Note: the PDK is modified. The flow below ran on IHP SG13G2 with a modified .lib file, in which the cells' delays, pin capacitances and power were randomly rescaled. The results are therefore not those of the original IHP SG13G2. The other PDK files (.lef, .gds, wire RC) are unchanged.

`config.mk`:
```
export PLATFORM = ihp-sg13g2
export DESIGN_NAME = hazard_unit
export DESIGN_NICKNAME = d
export VERILOG_FILES = /design/src/rtl/pipe_pkg.sv /design/src/rtl/hazard_cmp.sv /design/src/rtl/hazard_unit.sv
export SDC_FILE = /design/constraint.sdc
export NUM_CORES = 1
export LEC_CHECK = 0
export BUFFER_PORTS_ARGS = -buffer_cell sg13g2_buf_4
export CORE_MARGIN = 24
export CORE_UTILIZATION = 58
export DETAILED_ROUTE_END_ITERATION = 12
export GPL_TIMING_DRIVEN = 0
export LIB_FILES = /design/modified/sg13g2_stdcell_typ_1p20V_25C.lib
export PLACE_DENSITY = 0.87
export REMOVE_ABC_BUFFERS = 1
export SLEW_MARGIN = 20
export SYNTH_ARGS = -nofsm -noshare
export SYNTH_HDL_FRONTEND = slang
export SYNTH_HIERARCHICAL = 1
export SYNTH_SLANG_ARGS = --single-unit
export TNS_END_PERCENT = 5
```
`constraint.sdc`:
```
create_clock -name clk_i -period 3.5 [get_ports clk_i]
set_input_delay 0 -clock clk_i [delete_from_list [all_inputs] [get_ports clk_i]]
set_output_delay 0 -clock clk_i [all_outputs]
set_load 0.02 [all_outputs]
```
`src/rtl/pipe_pkg.sv`:
```
// pipe_pkg: shared hazard-FSM state encoding and load-latency limits.
package pipe_pkg;
  typedef enum logic [1:0] {IDLE, LSTALL, MWAIT} hz_state_e;
  localparam int LOAD_LAT_MIN = 1;
  localparam int LOAD_LAT_MAX = 7;
endpackage

```
`src/rtl/hazard_cmp.sv`:
```
// hazard_cmp: combinational load-use hazard detection against the ID sources.
module hazard_cmp #(
  parameter int REG_AW = 5
) (
  input  logic              id_ex_mem_read_i,
  input  logic [REG_AW-1:0] id_ex_rt_i,
  input  logic [REG_AW-1:0] if_id_rs_i,
  input  logic [REG_AW-1:0] if_id_rt_i,
  input  logic              if_id_use_rt_i,
  output logic              hazard_o
);
  assign hazard_o = id_ex_mem_read_i && (|id_ex_rt_i) &&
                    (id_ex_rt_i == if_id_rs_i || (if_id_use_rt_i && id_ex_rt_i == if_id_rt_i));
endmodule

```
`src/rtl/hazard_unit.sv`:
```
// hazard_unit: load-use stall / memory-freeze control FSM with saturating stall counter.
module hazard_unit
  import pipe_pkg::*;
#(
  parameter int REG_AW   = 5,
  parameter int LOAD_LAT = 1,
  parameter int CNT_W    = 16
) (
  input  logic              clk_i,
  input  logic              rst_i,
  input  logic              id_ex_mem_read_i,
  input  logic [REG_AW-1:0] id_ex_rt_i,
  input  logic [REG_AW-1:0] if_id_rs_i,
  input  logic [REG_AW-1:0] if_id_rt_i,
  input  logic              if_id_use_rt_i,
  input  logic              branch_taken_i,
  input  logic              dmem_busy_i,
  output logic              pc_write_o,
  output logic              if_id_write_o,
  output logic              id_ex_nop_o,
  output logic              if_id_flush_o,
  output logic              pipe_freeze_o,
  output logic [CNT_W-1:0]  stall_cnt_o
);
  localparam int LAT = LOAD_LAT < LOAD_LAT_MIN ? LOAD_LAT_MIN :
                       LOAD_LAT > LOAD_LAT_MAX ? LOAD_LAT_MAX : LOAD_LAT;
  localparam logic [2:0] CNT_INIT = 3'(LAT - 1);
  hz_state_e state_q, state_d, st;
  logic [2:0] cnt_q, cnt_d;
  logic [CNT_W-1:0] stall_q, stall_d;
  logic hazard, bubble, stall;
  hazard_cmp #(.REG_AW(REG_AW)) u_cmp (
    .id_ex_mem_read_i(id_ex_mem_read_i),
    .id_ex_rt_i      (id_ex_rt_i),
    .if_id_rs_i      (if_id_rs_i),
    .if_id_rt_i      (if_id_rt_i),
    .if_id_use_rt_i  (if_id_use_rt_i),
    .hazard_o        (hazard)
  );
  // Once memory releases, MWAIT behaves as the state it interrupted, so the
  // release cycle is already a bubble when load-stall cycles are still owed.
  always_comb begin
    st = rst_i ? IDLE : state_q == MWAIT ? (cnt_q == 3'd0 ? IDLE : LSTALL) : state_q;
    bubble = !dmem_busy_i && (st == LSTALL || (st == IDLE && hazard));
    stall = dmem_busy_i || bubble;
    pipe_freeze_o = dmem_busy_i;
    pc_write_o = !stall;
    if_id_write_o = !stall;
    id_ex_nop_o = bubble;
    if_id_flush_o = !stall && branch_taken_i;
    state_d = dmem_busy_i ? MWAIT :
              st == LSTALL ? (cnt_q == 3'd1 ? IDLE : LSTALL) :
              (hazard && LAT > 1) ? LSTALL : IDLE;
    cnt_d = dmem_busy_i ? cnt_q : st == LSTALL ? cnt_q - 3'd1 : hazard ? CNT_INIT : 3'd0;
    stall_d = (stall && stall_q != '1) ? stall_q + 1'b1 : stall_q;
  end
  always_ff @(posedge clk_i) begin
    if (rst_i) begin
      state_q <= IDLE;
      cnt_q <= 3'd0;
      stall_q <= '0;
    end else begin
      state_q <= state_d;
      cnt_q <= cnt_d;
      stall_q <= stall_d;
    end
  end
  assign stall_cnt_o = stall_q;
endmodule

```
`ihp-sg13g2_excerpts/config.mk`:
```
# From ihp-sg13g2/config.mk (excerpt)
# The design's config.mk overrides what is set with ?=.
export DONT_USE_CELLS += \
sg13g2_lgcp_1 \
sg13g2_sighold \
sg13g2_slgcp_1 \
sg13g2_dfrbp_2
export IO_PLACER_V ?= Metal2
export IO_PLACER_H ?= Metal3
export CORE_MARGIN ?= 17.5
export PLACE_DENSITY ?= 0.65
export MIN_ROUTING_LAYER    ?= Metal2
export MAX_ROUTING_LAYER    ?= Metal5
```
`ihp-sg13g2_excerpts/tech.lef`:
```
# From ihp-sg13g2/lef/sg13g2_tech.lef (excerpt)
LAYER Metal1
  TYPE ROUTING ;
  DIRECTION HORIZONTAL ;
  PITCH 0.42 ;
  WIDTH 0.16 ;
END Metal1
LAYER Metal2
  TYPE ROUTING ;
  DIRECTION VERTICAL ;
  PITCH 0.48 ;
  WIDTH 0.20 ;
END Metal2
LAYER Metal3
  TYPE ROUTING ;
  DIRECTION HORIZONTAL ;
  PITCH 0.42 ;
  WIDTH 0.20 ;
END Metal3
LAYER Metal4
  TYPE ROUTING ;
  DIRECTION VERTICAL ;
  PITCH 0.48 ;
  WIDTH 0.20 ;
END Metal4
LAYER Metal5
  TYPE ROUTING ;
  DIRECTION HORIZONTAL ;
  PITCH 0.42 ;
  WIDTH 0.20 ;
END Metal5
# From ihp-sg13g2/lef/sg13g2_stdcell.lef (excerpt)
SITE CoreSite
  CLASS CORE ;
  SIZE 0.48 BY 3.78 ;
END CoreSite
```
`ihp-sg13g2_excerpts/setRC.tcl`:
```
# From ihp-sg13g2/setRC.tcl (excerpt)
# kohm/um and pF/um, for estimates until the routed wires are extracted.
set_layer_rc -layer Metal2 -resistance 2.53519E-03 -capacitance 1.69121E-04
set_layer_rc -layer Metal3 -resistance 1.54329E-03 -capacitance 1.82832E-04
set_layer_rc -layer Metal4 -resistance 6.31424E-04 -capacitance 1.66454E-04
set_layer_rc -layer Metal5 -resistance 6.84051E-04 -capacitance 8.57431E-05
set_wire_rc -signal -resistance 2.07259E-03 -capacitance 1.73072E-04
set_wire_rc -clock -resistance 2.48603E-03 -capacitance 1.44812E-04
```
`ihp-sg13g2_excerpts/modified/cells.lib`:
```
/* modified .lib (not the original values) */
/* An excerpt, not the whole library; the values are the modified ones that the flow read. It holds,
   for a selection of cell families, the type with the most total area after synthesis of the first
   run. Some cells of the worst setup path after layout of the first run are included. Delay tables
   are given for some arcs of that path, cut to the rows and columns near its slews and loads. The
   other tables are samples, cut to their first index points. Everything else is left out. */
/* /design/modified/sg13g2_stdcell_typ_1p20V_25C.lib (modified) */
library (sg13g2_stdcell_typ_1p20V_25C) {
  delay_model : table_lookup;
  capacitive_load_unit (1,pf);
  leakage_power_unit : "1pW";
  time_unit : "1ns";
  voltage_unit : "1V";
  input_threshold_pct_fall : 50;
  input_threshold_pct_rise : 50;
  nom_voltage : 1.2;
  output_threshold_pct_fall : 50;
  output_threshold_pct_rise : 50;
  slew_lower_threshold_pct_fall : 20;
  slew_lower_threshold_pct_rise : 20;
  slew_upper_threshold_pct_fall : 80;
  slew_upper_threshold_pct_rise : 80;
  power_lut_template (POWER_7x7ds1) {
    variable_1 : input_transition_time;
    variable_2 : total_output_net_capacitance;
  }
  lu_table_template (TIMING_DELAY_7x7ds1) {
    variable_1 : input_net_transition;
    variable_2 : total_output_net_capacitance;
  }
  power_lut_template (passive_POWER_7x1ds1) {
    variable_1 : input_transition_time;
  }
  cell (sg13g2_a21oi_1) {
    area : 9.072;
    cell_leakage_power : 277.034;
    pin (Y) {
      direction : "output";
      function : "!((A1*A2)+B1)";
      timing () {
        related_pin : "A1";
        timing_sense : negative_unate;
        timing_type : combinational;
        cell_rise (TIMING_DELAY_7x7ds1) {
          index_1 ("0.0186, 0.0966");
          index_2 ("0.001, 0.0234");
          values ( \
            "0.0318989, 0.121518", \
            "0.0494005, 0.14359" \
          );
        }
      }
    }
    pin (A1) {
      direction : "input";
      capacitance : 0.00331531;
      rise_capacitance : 0.00328451;
      fall_capacitance : 0.00334611;
    }
    pin (A2) {
      direction : "input";
      capacitance : 0.00335444;
      rise_capacitance : 0.0034054;
      fall_capacitance : 0.00330348;
    }
    pin (B1) {
      direction : "input";
      capacitance : 0.00316612;
      rise_capacitance : 0.00324368;
      fall_capacitance : 0.00308857;
    }
  }
  cell (sg13g2_and2_1) {
    area : 9.072;
    pin (X) {
      direction : "output";
      function : "(A*B)";
      timing () {
        related_pin : "B";
        timing_sense : positive_unate;
        timing_type : combinational;
        cell_rise (TIMING_DELAY_7x7ds1) {
          index_1 ("0.0966, 0.174, 0.3294");
          index_2 ("0.001, 0.0234, 0.039");
          values ( \
            "0.0661583, 0.111419, 0.139789", \
            "0.079859, 0.125898, 0.154305", \
            "0.0996216, 0.147302, 0.175658" \
          );
        }
      }
    }
    pin (A) {
      direction : "input";
      capacitance : 0.00266969;
      rise_capacitance : 0.00267159;
      fall_capacitance : 0.00266778;
    }
    pin (B) {
      direction : "input";
      capacitance : 0.00266293;
      rise_capacitance : 0.00271897;
      fall_capacitance : 0.00260688;
    }
  }
  cell (sg13g2_and4_1) {
    area : 14.5152;
    cell_leakage_power : 264.322;
    pin (X) {
      direction : "output";
      function : "(A*B*C*D)";
    }
    pin (A) {
      direction : "input";
      capacitance : 0.00248826;
      rise_capacitance : 0.00247422;
      fall_capacitance : 0.0025023;
    }
    pin (B) {
      direction : "input";
      capacitance : 0.00262058;
      rise_capacitance : 0.00265677;
      fall_capacitance : 0.00258438;
    }
    pin (C) {
      direction : "input";
      capacitance : 0.00261575;
      rise_capacitance : 0.00266172;
      fall_capacitance : 0.00256978;
    }
    pin (D) {
      direction : "input";
      capacitance : 0.00262411;
      rise_capacitance : 0.00267999;
      fall_capacitance : 0.00256822;
    }
  }
  cell (sg13g2_buf_4) {
    area : 14.5152;
    pin (X) {
      direction : "output";
      function : "A";
      timing () {
        related_pin : "A";
        timing_sense : positive_unate;
        timing_type : combinational;
        cell_rise (TIMING_DELAY_7x7ds1) {
          index_1 ("0.0186, 0.0966");
          index_2 ("0.001, 0.0936");
          values ( \
            "0.0843266, 0.174302", \
            "0.133949, 0.225331" \
          );
        }
      }
    }
    pin (A) {
      direction : "input";
      capacitance : 0.00444258;
      rise_capacitance : 0.00463104;
      fall_capacitance : 0.00425413;
    }
  }
  cell (sg13g2_buf_8) {
    area : 23.5872;
    cell_leakage_power : 2015.73;
    pin (X) {
      direction : "output";
      function : "A";
    }
    pin (A) {
      direction : "input";
      capacitance : 0.0102789;
      rise_capacitance : 0.0104506;
      fall_capacitance : 0.0101073;
    }
  }
  cell (sg13g2_dfrbpq_1) {
    area : 48.9888;
    cell_leakage_power : 1158.87;
    pin (Q) {
      direction : "output";
      function : "IQ";
      timing () {
        related_pin : "CLK";
        timing_sense : non_unate;
        timing_type : rising_edge;
        cell_fall (TIMING_DELAY_7x7ds1) {
          index_1 ("0.0186, 0.0966");
          index_2 ("0.001, 0.0234, 0.039");
          values ( \
            "0.178971, 0.242577, 0.282728", \
            "0.222597, 0.286349, 0.326659" \
          );
        }
      }
    }
    pin (CLK) {
      direction : "input";
      capacitance : 0.00285277;
      rise_capacitance : 0.00305843;
      fall_capacitance : 0.00261283;
      internal_power () {
        rise_power (passive_POWER_7x1ds1) {
          index_1 ("0.0186, 0.0966");
          values ( \
            "0.012041, 0.0116199" \
          );
        }
      }
    }
    pin (D) {
      direction : "input";
      capacitance : 0.00146221;
      rise_capacitance : 0.00145182;
      fall_capacitance : 0.00147261;
    }
    pin (RESET_B) {
      direction : "input";
      capacitance : 0.00523926;
      rise_capacitance : 0.00524949;
      fall_capacitance : 0.00523073;
    }
    ff (IQ,IQN) {
      clear : "RESET_B'";
      clocked_on : "CLK";
      next_state : "D";
    }
  }
  cell (sg13g2_inv_1) {
    area : 5.4432;
    cell_leakage_power : 100.175;
    pin (Y) {
      direction : "output";
      function : "!(A)";
    }
    pin (A) {
      direction : "input";
      capacitance : 0.00384238;
      rise_capacitance : 0.00391173;
      fall_capacitance : 0.00377305;
    }
  }
  cell (sg13g2_inv_8) {
    area : 18.144;
    pin (Y) {
      direction : "output";
      function : "!(A)";
      timing () {
        related_pin : "A";
        timing_sense : negative_unate;
        timing_type : combinational;
        cell_rise (TIMING_DELAY_7x7ds1) {
          index_1 ("0.0966, 0.174, 0.3294, 0.6408");
          index_2 ("0.001, 0.1872, 0.312");
          values ( \
            "0.0267441, 0.113043, 0.15328", \
            "0.0325769, 0.14299, 0.1879", \
            "0.0392751, 0.189046, 0.245644", \
            "0.0465607, 0.255813, 0.33228" \
          );
        }
      }
    }
    pin (A) {
      direction : "input";
      capacitance : 0.0300839;
      rise_capacitance : 0.0306218;
      fall_capacitance : 0.0295461;
    }
  }
  cell (sg13g2_mux2_1) {
    area : 18.144;
    cell_leakage_power : 354.728;
    pin (X) {
      direction : "output";
      function : "(!S*A0)+(S*A1)";
      timing () {
        related_pin : "A0";
        timing_sense : positive_unate;
        timing_type : combinational;
        cell_rise (TIMING_DELAY_7x7ds1) {
          index_1 ("0.0186, 0.0966, 0.174");
          index_2 ("0.001, 0.0234");
          values ( \
            "0.074652, 0.141382", \
            "0.108209, 0.175254", \
            "0.131045, 0.198933" \
          );
        }
      }
      internal_power () {
        related_pin : "S";
        rise_power (POWER_7x7ds1) {
          index_1 ("0.0186, 0.0966");
          index_2 ("0.001, 0.0234");
          values ( \
            "0.00717065, 0.00747132", \
            "0.00709849, 0.00738392" \
          );
        }
      }
    }
    pin (A0) {
      direction : "input";
      capacitance : 0.00367033;
      rise_capacitance : 0.00372637;
      fall_capacitance : 0.00361427;
    }
    pin (A1) {
      direction : "input";
      capacitance : 0.00380769;
      rise_capacitance : 0.00386351;
      fall_capacitance : 0.00375186;
    }
    pin (S) {
      direction : "input";
      capacitance : 0.00666641;
      rise_capacitance : 0.0067275;
      fall_capacitance : 0.00660532;
    }
  }
  cell (sg13g2_nand3_1) {
    area : 9.072;
    cell_leakage_power : 126.418;
    pin (Y) {
      direction : "output";
      function : "!(A*B*C)";
      timing () {
        related_pin : "A";
        timing_sense : negative_unate;
        timing_type : combinational;
        cell_rise (TIMING_DELAY_7x7ds1) {
          index_1 ("0.0186, 0.0966, 0.174");
          index_2 ("0.001, 0.0234, 0.039");
          values ( \
            "0.0253624, 0.0884933, 0.1313", \
            "0.0488013, 0.131044, 0.175227", \
            "0.0604321, 0.164858, 0.214132" \
          );
        }
      }
    }
    pin (A) {
      direction : "input";
      capacitance : 0.00431965;
      rise_capacitance : 0.00437361;
      fall_capacitance : 0.0042657;
    }
    pin (B) {
      direction : "input";
      capacitance : 0.00451424;
      rise_capacitance : 0.00467236;
      fall_capacitance : 0.0043561;
    }
    pin (C) {
      direction : "input";
      capacitance : 0.00446876;
      rise_capacitance : 0.00465037;
      fall_capacitance : 0.00428714;
    }
  }
  cell (sg13g2_nor2_1) {
    area : 7.2576;
    cell_leakage_power : 229.698;
    pin (Y) {
      direction : "output";
      function : "!(A+B)";
      internal_power () {
        related_pin : "B";
        rise_power (POWER_7x7ds1) {
          index_1 ("0.0186, 0.0966, 0.174");
          index_2 ("0.001, 0.0234, 0.039");
          values ( \
            "0.00156733, 0.00186049, 0.00186224", \
            "0.0015088, 0.00168276, 0.00170768", \
            "0.00161692, 0.00166724, 0.0016806" \
          );
        }
      }
    }
    pin (A) {
      direction : "input";
      capacitance : 0.00453061;
      rise_capacitance : 0.00448815;
      fall_capacitance : 0.00457308;
    }
    pin (B) {
      direction : "input";
      capacitance : 0.0043494;
      rise_capacitance : 0.00445923;
      fall_capacitance : 0.00423956;
    }
  }
  cell (sg13g2_nor3_2) {
    area : 16.3296;
    pin (Y) {
      direction : "output";
      function : "!(A+B+C)";
      timing () {
        related_pin : "B";
        timing_sense : negative_unate;
        timing_type : combinational;
        cell_fall (TIMING_DELAY_7x7ds1) {
          index_1 ("0.0966, 0.174, 0.3294, 0.6408");
          index_2 ("0.001, 0.0468");
          values ( \
            "0.0434702, 0.103245", \
            "0.0558392, 0.132591", \
            "0.0723185, 0.176931", \
            "0.0938826, 0.241851" \
          );
        }
      }
    }
    pin (A) {
      direction : "input";
      capacitance : 0.00858194;
      rise_capacitance : 0.00848393;
      fall_capacitance : 0.00867995;
    }
    pin (B) {
      direction : "input";
      capacitance : 0.00857018;
      rise_capacitance : 0.00856772;
      fall_capacitance : 0.00857263;
    }
    pin (C) {
      direction : "input";
      capacitance : 0.00830206;
      rise_capacitance : 0.00855729;
      fall_capacitance : 0.0080468;
    }
  }
  cell (sg13g2_o21ai_1) {
    area : 9.072;
    cell_leakage_power : 321.666;
    pin (Y) {
      direction : "output";
      function : "!((A1+A2)*B1)";
      timing () {
        related_pin : "A1";
        timing_sense : negative_unate;
        timing_type : combinational;
        cell_rise (TIMING_DELAY_7x7ds1) {
          index_1 ("0.0186, 0.0966, 0.174");
          index_2 ("0.001, 0.0234, 0.039");
          values ( \
            "0.0581521, 0.194555, 0.287956", \
            "0.082953, 0.222748, 0.316395", \
            "0.0990791, 0.246876, 0.340865" \
          );
        }
      }
    }
    pin (A1) {
      direction : "input";
      capacitance : 0.00333783;
      rise_capacitance : 0.00342954;
      fall_capacitance : 0.00324613;
    }
    pin (A2) {
      direction : "input";
      capacitance : 0.00330719;
      rise_capacitance : 0.00349226;
      fall_capacitance : 0.00312212;
    }
    pin (B1) {
      direction : "input";
      capacitance : 0.00317753;
      rise_capacitance : 0.00326662;
      fall_capacitance : 0.00308844;
    }
  }
  cell (sg13g2_or3_1) {
    area : 12.7008;
    cell_leakage_power : 196.296;
    pin (X) {
      direction : "output";
      function : "(A+B+C)";
      timing () {
        related_pin : "C";
        timing_sense : positive_unate;
        timing_type : combinational;
        cell_fall (TIMING_DELAY_7x7ds1) {
          index_1 ("0.0186, 0.0966");
          index_2 ("0.039, 0.0648, 0.108");
          values ( \
            "0.232541, 0.293194, 0.392844", \
            "0.262424, 0.323481, 0.42303" \
          );
        }
      }
    }
    pin (A) {
      direction : "input";
      capacitance : 0.00350221;
      rise_capacitance : 0.00351649;
      fall_capacitance : 0.00348794;
    }
    pin (B) {
      direction : "input";
      capacitance : 0.0034123;
      rise_capacitance : 0.00346191;
      fall_capacitance : 0.00336269;
    }
    pin (C) {
      direction : "input";
      capacitance : 0.00324416;
      rise_capacitance : 0.00337418;
      fall_capacitance : 0.00311415;
    }
  }
  cell (sg13g2_tiehi) {
    area : 7.2576;
    cell_leakage_power : 100.454;
    pin (L_HI) {
      direction : "output";
      function : "1";
    }
  }
  cell (sg13g2_xor2_1) {
    area : 14.5152;
    cell_leakage_power : 449.105;
    pin (X) {
      direction : "output";
      function : "(A^B)";
      timing () {
        related_pin : "A";
        timing_sense : non_unate;
        timing_type : combinational;
        cell_rise (TIMING_DELAY_7x7ds1) {
          index_1 ("0.0186, 0.0966, 0.174");
          index_2 ("0.001, 0.0234, 0.039");
          values ( \
            "0.0552026, 0.179227, 0.264171", \
            "0.0820992, 0.210341, 0.295561", \
            "0.098559, 0.236532, 0.322466" \
          );
        }
      }
    }
    pin (A) {
      direction : "input";
      capacitance : 0.00746885;
      rise_capacitance : 0.00755775;
      fall_capacitance : 0.00737994;
    }
    pin (B) {
      direction : "input";
      capacitance : 0.00667629;
      rise_capacitance : 0.0067818;
      fall_capacitance : 0.00657079;
    }
  }
}
```
The following results are with the modified .lib, not the original.
Use of the excerpt's cells after synthesis of the first run

Cells by type:

| cell type        | count | area of all instances (um^2) |
|---|---|---|
| dfrbpq_1         | 21    | 1028.8 |
| mux2_1           | 12    | 217.7 |
| nor2_1           | 23    | 166.9 |
| xor2_1           | 8     | 116.1 |
| and4_1           | 6     | 87.1 |
| a21oi_1          | 9     | 81.6 |
| nor3_2           | 4     | 65.3 |
| o21ai_1          | 6     | 54.4 |
| buf_8            | 2     | 47.2 |
| inv_1            | 8     | 43.5 |
| or3_1            | 3     | 38.1 |
| nand3_1          | 4     | 36.3 |
| and2_1           | 3     | 27.2 |
| inv_8            | 1     | 18.1 |
| tiehi            | 1     | 7.3 |
| other types (20) | 51    | 567.9 |
| all cells        | 162   | 2603.6 |

Worst setup path after layout of the first run, arc by arc

Extracted parasitics: loads include the wires, and delays are computed at the effective capacitance, not at the whole load.

Path type: register to output
Launch clock arrival: 0.2375 ns

Arcs:

| cell type | arc    | edge in and out | wire delay to the input (ns) | slew at the input (ns) | load capacitance (pF) | cell delay (ns) |
|---|---|---|---|---|---|---|
| dfrbpq_1  | CLK->Q | rise->fall      | 0.0000                       | 0.0776                 | 0.0316                | 0.2968 |
| nor3_1    | B->Y   | fall->rise      | 0.0002                       | 0.1187                 | 0.0150                | 0.1884 |
| nor3_2    | B->Y   | rise->fall      | 0.0001                       | 0.1817                 | 0.0092                | 0.0706 |
| or3_1     | C->X   | fall->fall      | 0.0001                       | 0.0452                 | 0.0607                | 0.2932 |
| inv_8     | A->Y   | fall->rise      | 0.0010                       | 0.2065                 | 0.0176                | 0.0445 |
| buf_1     | A->X   | rise->rise      | 0.0001                       | 0.0390                 | 0.0622                | 0.2763 |
| buf_1     | A->X   | rise->rise      | 0.0005                       | 0.3061                 | 0.0462                | 0.3107 |
| and2_1    | B->X   | rise->rise      | 0.0007                       | 0.2306                 | 0.0065                | 0.0986 |
| buf_4     | A->X   | rise->rise      | 0.0000                       | 0.0282                 | 0.0242                | 0.1129 |

Data arrival time: 1.9326 ns
Required time: 3.5000 ns
Path slack: 1.5674 ns

The following results are with the modified .lib, not the original.
==> flow_summary_export.csv, run 1 <==
group,metric,value,unit
timing,fanout_violations,0,
timing,setup_viol,0,
critical_path,crit_top_cell,"buf_1",
routing,antenna_left,0,
clocking,cts_buffer_depth,2,
routing,wire_per_inst,22.6,µm
timing,finalClockSkew,0.0164,ns
critical_path,cpPeakStageDelay,0.31,ns
clocking,path_clk_slew,0.09,ns
die,die_area,0.0132,mm²
die,core_area,0.00429,mm²
pwr,combPwrFrac,0.100,
synthesis,yosysTopAreaCellShare,0.395,
routing,via_per_inst,5.61,
synthesis,ys_ff_latch,21,
clocking,cts_resized,0,
placement,pre_cts_ws,1.38,ns
synthesis,yosys.area.top_type,"dfrbpq_1",
global_route,grt_util_all_layers,0.0573,
global_route,antenna_found_initial,0,
pwr,ir_worst_vdd,1.76,mV
synthesis,netlist_top_cells_area,"dfrbpq_1 (40%), mux2_1 (8.4%), nor2_1 (6.4%)",
routing,drt_iter0_drc,58,
global_route,grt_pass1_wl,8370,µm
clocking,cts_buffers,5,
global_route,grt_overflow_total,0,
critical_path,crit_type,"flip-flop to primary output",
critical_path,path_cells,"nor3_1, nor3_2, or3_1, inv_8, buf_1, buf_1, and2_1, buf_4",
critical_path,worst-endpoint-required,3.50,ns
clocking,htreeDepth,2,
placement,io_buffers,41,
final_layout,insertedDiodeCount,0,
synthesis,yosysWarnings,4,
clocking,clock-sinks,21,
die,taps,0,
die,fp-row-count,17,
critical_path,crit_path_start_kind,"flip-flop",
timing,final-hold-violation-count,0,
job,drv_cap,0,
timing,worst_slack,1.57,ns
timing,period_share,0.552,
routing,vias,1285,
final_layout,nets,249,
final_layout,areaGrowthSynthToFinish,28.2,%
critical_path,critPathSlowestCell,"buf_1",
timing,tightest_slew,0.306,ns
timing,fin_tns_setup,0,ns
pwr,clkPwrFrac,0.178,
routing,finalWirelength,5170,µm
final_layout,layout_commonest_cell,"buf_4",
routing,firstDrtPassIters,4,
timing,fmax,517,MHz
pwr,seqPwrFrac,0.721,
timing,relSlewSlack,0.878,
status,outcome,"complete, no violations",
die,dieHeight,115,µm
clocking,clk_latency,0.25,ns
min_path,hold_path.class,"input port to flip-flop",
pwr,total_power,0.491,mW
global_route,grt_pass1_vias,1338,
pwr,p_int,0.404,mW
critical_path,crit_path_max_fanout,8,
timing,rsz0062_at_grt,"false",
pwr,p_per_area,147,mW/mm²
routing,drc,0,
synthesis,syn_area_per_cell,16.1,µm²
pwr,switching_share,0.177,
final_layout,final_cell_mix,"buf_4 (41), nor2_1 (23), dfrbpq_1 (21), tiehi (21), mux2_1 (12)",
clocking,cts_tree,"done",
synthesis,synth_area,0.00260,mm²
timing,slew_violations,0,
critical_path,worstPathArrival,1.93,ns
synthesis,ys_seq_area_frac,0.395,
die,initial_core_util,0.607,
critical_path,endpoint_kind,"primary output",
final_layout,drive_above_1_share,0.266,
die,io_pins,42,
placement,place.gp.congestion,0.544,
timing,fin_crit,1.93,ns
die,die_w,115,µm
pwr,power.switching,0.0869,mW
synthesis,synth_cell_types,35,
critical_path,crit_buf_inv,4,
synthesis,synthCells,162,
critical_path,path_delay_family,"buffers and inverters",
clocking,cts-root-buf,"buf_2",
synthesis,ys.flop_type,"dfrbpq_1",
global_route,grt_max_degree,9,
placement,dp_hpwl,4240,µm
pwr,p_leak,177,nW
## cell type report
| cell class | instances | area (µm²) |
|---|---|---|
| timing repair buffer | 49 | 662 |
| clock buffer | 8 | 72.6 |
| multi-input combinational | 121 | 1360 |
| inverter | 9 | 61.7 |
| tie | 21 | 152 |
| fill | 173 | 951 |
| sequential | 21 | 1030 |
## layer usage
metal / GRT usage / vias to the layer above / routed length [µm]
Metal1: - / 678 / -
Metal4: 0 / 0 / 82
Metal5: 0 / - / 0
Metal2: 0.154 / 581 / 2900
Metal3: 0.0839 / 26 / 2190
## per-stage QoR
step	utilization	instances	hold slack (ns)	cell area [µm²]
global route	0.778	229	0.113	3340
global placement	0.746	213	0.202	3200
floorplan	-	172	0	2600
detailed placement	0.758	220	0.207	3250
CTS	0.778	229	0.120	3340
finish	0.778	229	0.124	3340
## Yosys cell counts, types with 3 or more instances
master and instances:
nor2b_1 10, dfrbpq_1 21, nand3_1 4, buf_1 5, nor2_1 23, nand2_1 4
xnor2_1 3, nor3_1 7, inv_1 8, and4_1 6, or3_1 3, xor2_1 8
nor3_2 4, mux2_1 12, and2_1 3, o21ai_1 6, a21oi_1 9
## timing repair
item                      4_1_cts  5_1_grt
setup buffers                   0        0
hold endpoints to repair        1        0
hold buffers                    1        0
## power groups by stage
stage               clock, mW  combinational (mW)  sequential [mW]
floorplan                   0              0.0220            0.363
global placement            0              0.0450            0.362
detailed placement          0              0.0481            0.363
CTS                    0.0888              0.0490            0.354
global route           0.0990              0.0540            0.353
finish                 0.0876              0.0493            0.354
## registers in the layout, indices dropped and copies added, names as in the netlist
name	cells
cnt_q	3
stall_cnt_o	16
state_q	2
## worst reg2reg max path: stages, from the launching register on
cell and delay [ns]:
dfrbpq_1 0.30, nand2b_1 0.15, nor3_2 0.10, or3_1 0.27, inv_8 0.05, buf_1 0.24, buf_1 0.27, nor4_1 0.23
mux2_1 0.19
## final timing paths
path                                         to  depth (start not counted)      startpoint  slack (ns)
worst min register to register   stall_cnt_o[5]                          2  stall_cnt_o[5]        0.36
worst max-delay path              if_id_flush_o                          8        cnt_q[0]        1.57
worst max register to register   stall_cnt_o[4]                          8      state_q[1]        1.59
worst min-delay path            stall_cnt_o[13]                          3           rst_i        0.12
## cells by family after synthesis
logic type / count (synthesis) / synth area share
AND/OR/NAND/NOR: 80 / 0.310
AO/OA/AOI/OAI: 18 / 0.0669
other: 1 / 0.00279
multiplexers: 12 / 0.0836
XOR/XNOR: 11 / 0.0613
flip-flops: 21 / 0.395
buffers and inverters: 19 / 0.0801
No activity file was read; power rests on OpenSTA's default activity.
==> inputs of run 2 (changes only) <==
--- a/config.mk
+++ b/config.mk
@@ -7,11 +7,11 @@
 export LEC_CHECK = 0
 export BUFFER_PORTS_ARGS = -buffer_cell sg13g2_buf_4
 export CORE_MARGIN = 24
-export CORE_UTILIZATION = 58
+export CORE_UTILIZATION = 49
 export DETAILED_ROUTE_END_ITERATION = 12
 export GPL_TIMING_DRIVEN = 0
 export LIB_FILES = /design/modified/sg13g2_stdcell_typ_1p20V_25C.lib
-export PLACE_DENSITY = 0.87
+export PLACE_DENSITY = 0.78
 export REMOVE_ABC_BUFFERS = 1
 export SLEW_MARGIN = 20
 export SYNTH_ARGS = -nofsm -noshare
==> constraint.sdc (replaced) <==
create_clock -name clk_i -period 1.7 [get_ports clk_i]
set_input_delay 0 -clock clk_i [delete_from_list [all_inputs] [get_ports clk_i]]
set_output_delay 0 -clock clk_i [all_outputs]
set_load 0.02 [all_outputs]
The following results are with the modified .lib, not the original.
==> run 2 against run 1 <==
Against the previous run: sequential share of layout area down 0.54 points; setup slack worse by 1.5 ns; clock power rose to 2.5 times the previous value; combinational power up 110%; via count down 0.93%; worst hold slack worse by 0.025 ns; wire length up 1.4%; clock-buffer cell count unchanged; die area up 11%; largest cell class unchanged; highest routed layer unchanged.
==> flow_summary_export.csv, run 2 (same netlist as run 1, synthesis figures left out) <==
group,metric,value,unit
final_layout,final_cell_mix,"buf_4 (47), nor2_1 (23), dfrbpq_1 (21), tiehi (21), mux2_1 (12)",
placement,place.gp.congestion,0.549,
final_layout,stdcell_count,231,
status,outcome,"complete, no violations",
die,initial_core_util,0.528,
timing,hold_slack,0.0987,ns
routing,wire_per_inst,22.7,µm
timing,fmax,631,MHz
global_route,grt_max_degree,9,
critical_path,endpoint_kind,"flip-flop",
timing,fanout_violations,0,
timing,relSlewSlack,0.906,
pwr,ir_worst_vdd,2.88,mV
critical_path,crit_path_start_kind,"flip-flop",
routing,finalWirelength,5240,µm
final_layout,fill_cells,261,
critical_path,worst-endpoint-required,1.81,ns
timing,period_share,0.933,
die,taps,0,
routing,drc,0,
pwr,p_leak,230,nW
timing,finalClockSkew,0.00526,ns
final_layout,areaGrowthSynthToFinish,30.5,%
routing,antenna_left,0,
final_layout,insertedDiodeCount,0,
die,io_pins,42,
clocking,path_clk_slew,0.05,ns
timing,rsz0062_at_grt,"false",
global_route,grt_overflow_total,0,
routing,drt_iter0_drc,38,
placement,io_buffers,41,
clocking,cts-root-buf,"buf_4",
die,core_area,0.00493,mm²
clocking,clk_latency,0.24,ns
routing,vias,1273,
timing,fin_crit,1.59,ns
placement,dp_hpwl,4410,µm
final_layout,largest_register_ff_count,16,
final_layout,layout_commonest_cell,"buf_4",
timing,slew_violations,0,
die,die_w,121,µm
global_route,antenna_found_initial,0,
global_route,grt_util_all_layers,0.0516,
timing,final-hold-violation-count,0,
clocking,cts_buffers,5,
critical_path,crit_path_max_fanout,8,
timing,fin_tns_setup,0,ns
critical_path,crit_type,"flip-flop to flip-flop",
routing,via_per_inst,5.51,
clocking,cts_tree,"done",
min_path,hold_path.class,"input port to flip-flop",
final_layout,post-route-util,0.689,
die,fp-row-count,18,
placement,dp.cells,221,
routing,firstDrtPassIters,4,
global_route,grt_pass1_vias,1348,
final_layout,nets,251,
clocking,cts_buffer_depth,2,
clocking,clock-sinks,21,
die,dieHeight,121,µm
timing,tightest_slew,0.237,ns
die,die_area,0.0146,mm²
pwr,p_per_area,311,mW/mm²
final_layout,drive_above_1_share,0.281,
global_route,grt_pass1_wl,8250,µm
clocking,htreeDepth,2,
job,drv_cap,0,
timing,setup_viol,0,
critical_path,worstPathArrival,1.70,ns
[run 2: final timing paths]
path             startpoint             end  slack, ns  cells past startpoint
max              state_q[1]  stall_cnt_o[3]       0.11                      8
min                   rst_i      state_q[1]        0.1                      3
max reg2reg      state_q[1]  stall_cnt_o[3]       0.11                      8
min reg2reg  stall_cnt_o[6]  stall_cnt_o[6]       0.36                      2
[run 2: area by class of cell]
| class | count | area, µm² | share of cell area |
|---|---|---|---|
| Clock buffer | 8 | 99.8 | 0.0294 |
| Inverter | 9 | 61.7 | 0.0182 |
| Multi-Input combinational cell | 121 | 1370 | 0.403 |
| Sequential cell | 21 | 1030 | 0.303 |
| Tie cell | 21 | 152 | 0.0449 |
| Timing Repair Buffer | 51 | 686 | 0.202 |
[run 2: power breakdown]
part | internal [mW] | switching, mW
logic | 0.0430 | 0.0597
registers | 0.731 | 0.00465
clock network | 0.101 | 0.119
[run 2: stage by stage]
stage	power (mW)	setup WS (ns)	instance area, µm²
after floorplan	0.793	0.287	2600
after global placement	0.839	0.0940	3200
after detailed placement	0.846	-0.406	3260
after CTS	1.06	0.00249	3380
after global routing	1.09	0.00101	3400
final	1.06	0.115	3400
[run 2: metal layers]
| layer | track usage | vias up | wire length [µm] |
|---|---|---|---|
| Metal3 | 0.0812 | 12 | 2380 |
| Metal5 | 0 | - | 0 |
| Metal2 | 0.131 | 574 | 2800 |
| Metal4 | 0 | 0 | 56 |
| Metal1 | - | 687 | - |
[run 2: what timing repair did]
item | in CTS | in global routing
resized for setup | 3 | 2
setup buffers | 0 | 1
setup endpoints to repair | 7 | 4
hold buffers | 1 | 0
hold endpoints to repair | 1 | 0
pin swaps | 0 | 1
[run 2: worst max-delay path, cell delays in order (launching register included)]
cell and delay (ns):
dfrbpq_1 0.28, nand2b_1 0.16, nor3_2 0.10, or3_2 0.18
inv_8 0.03, buf_2 0.17, buf_4 0.17, nor4_1 0.17
mux2_1 0.19
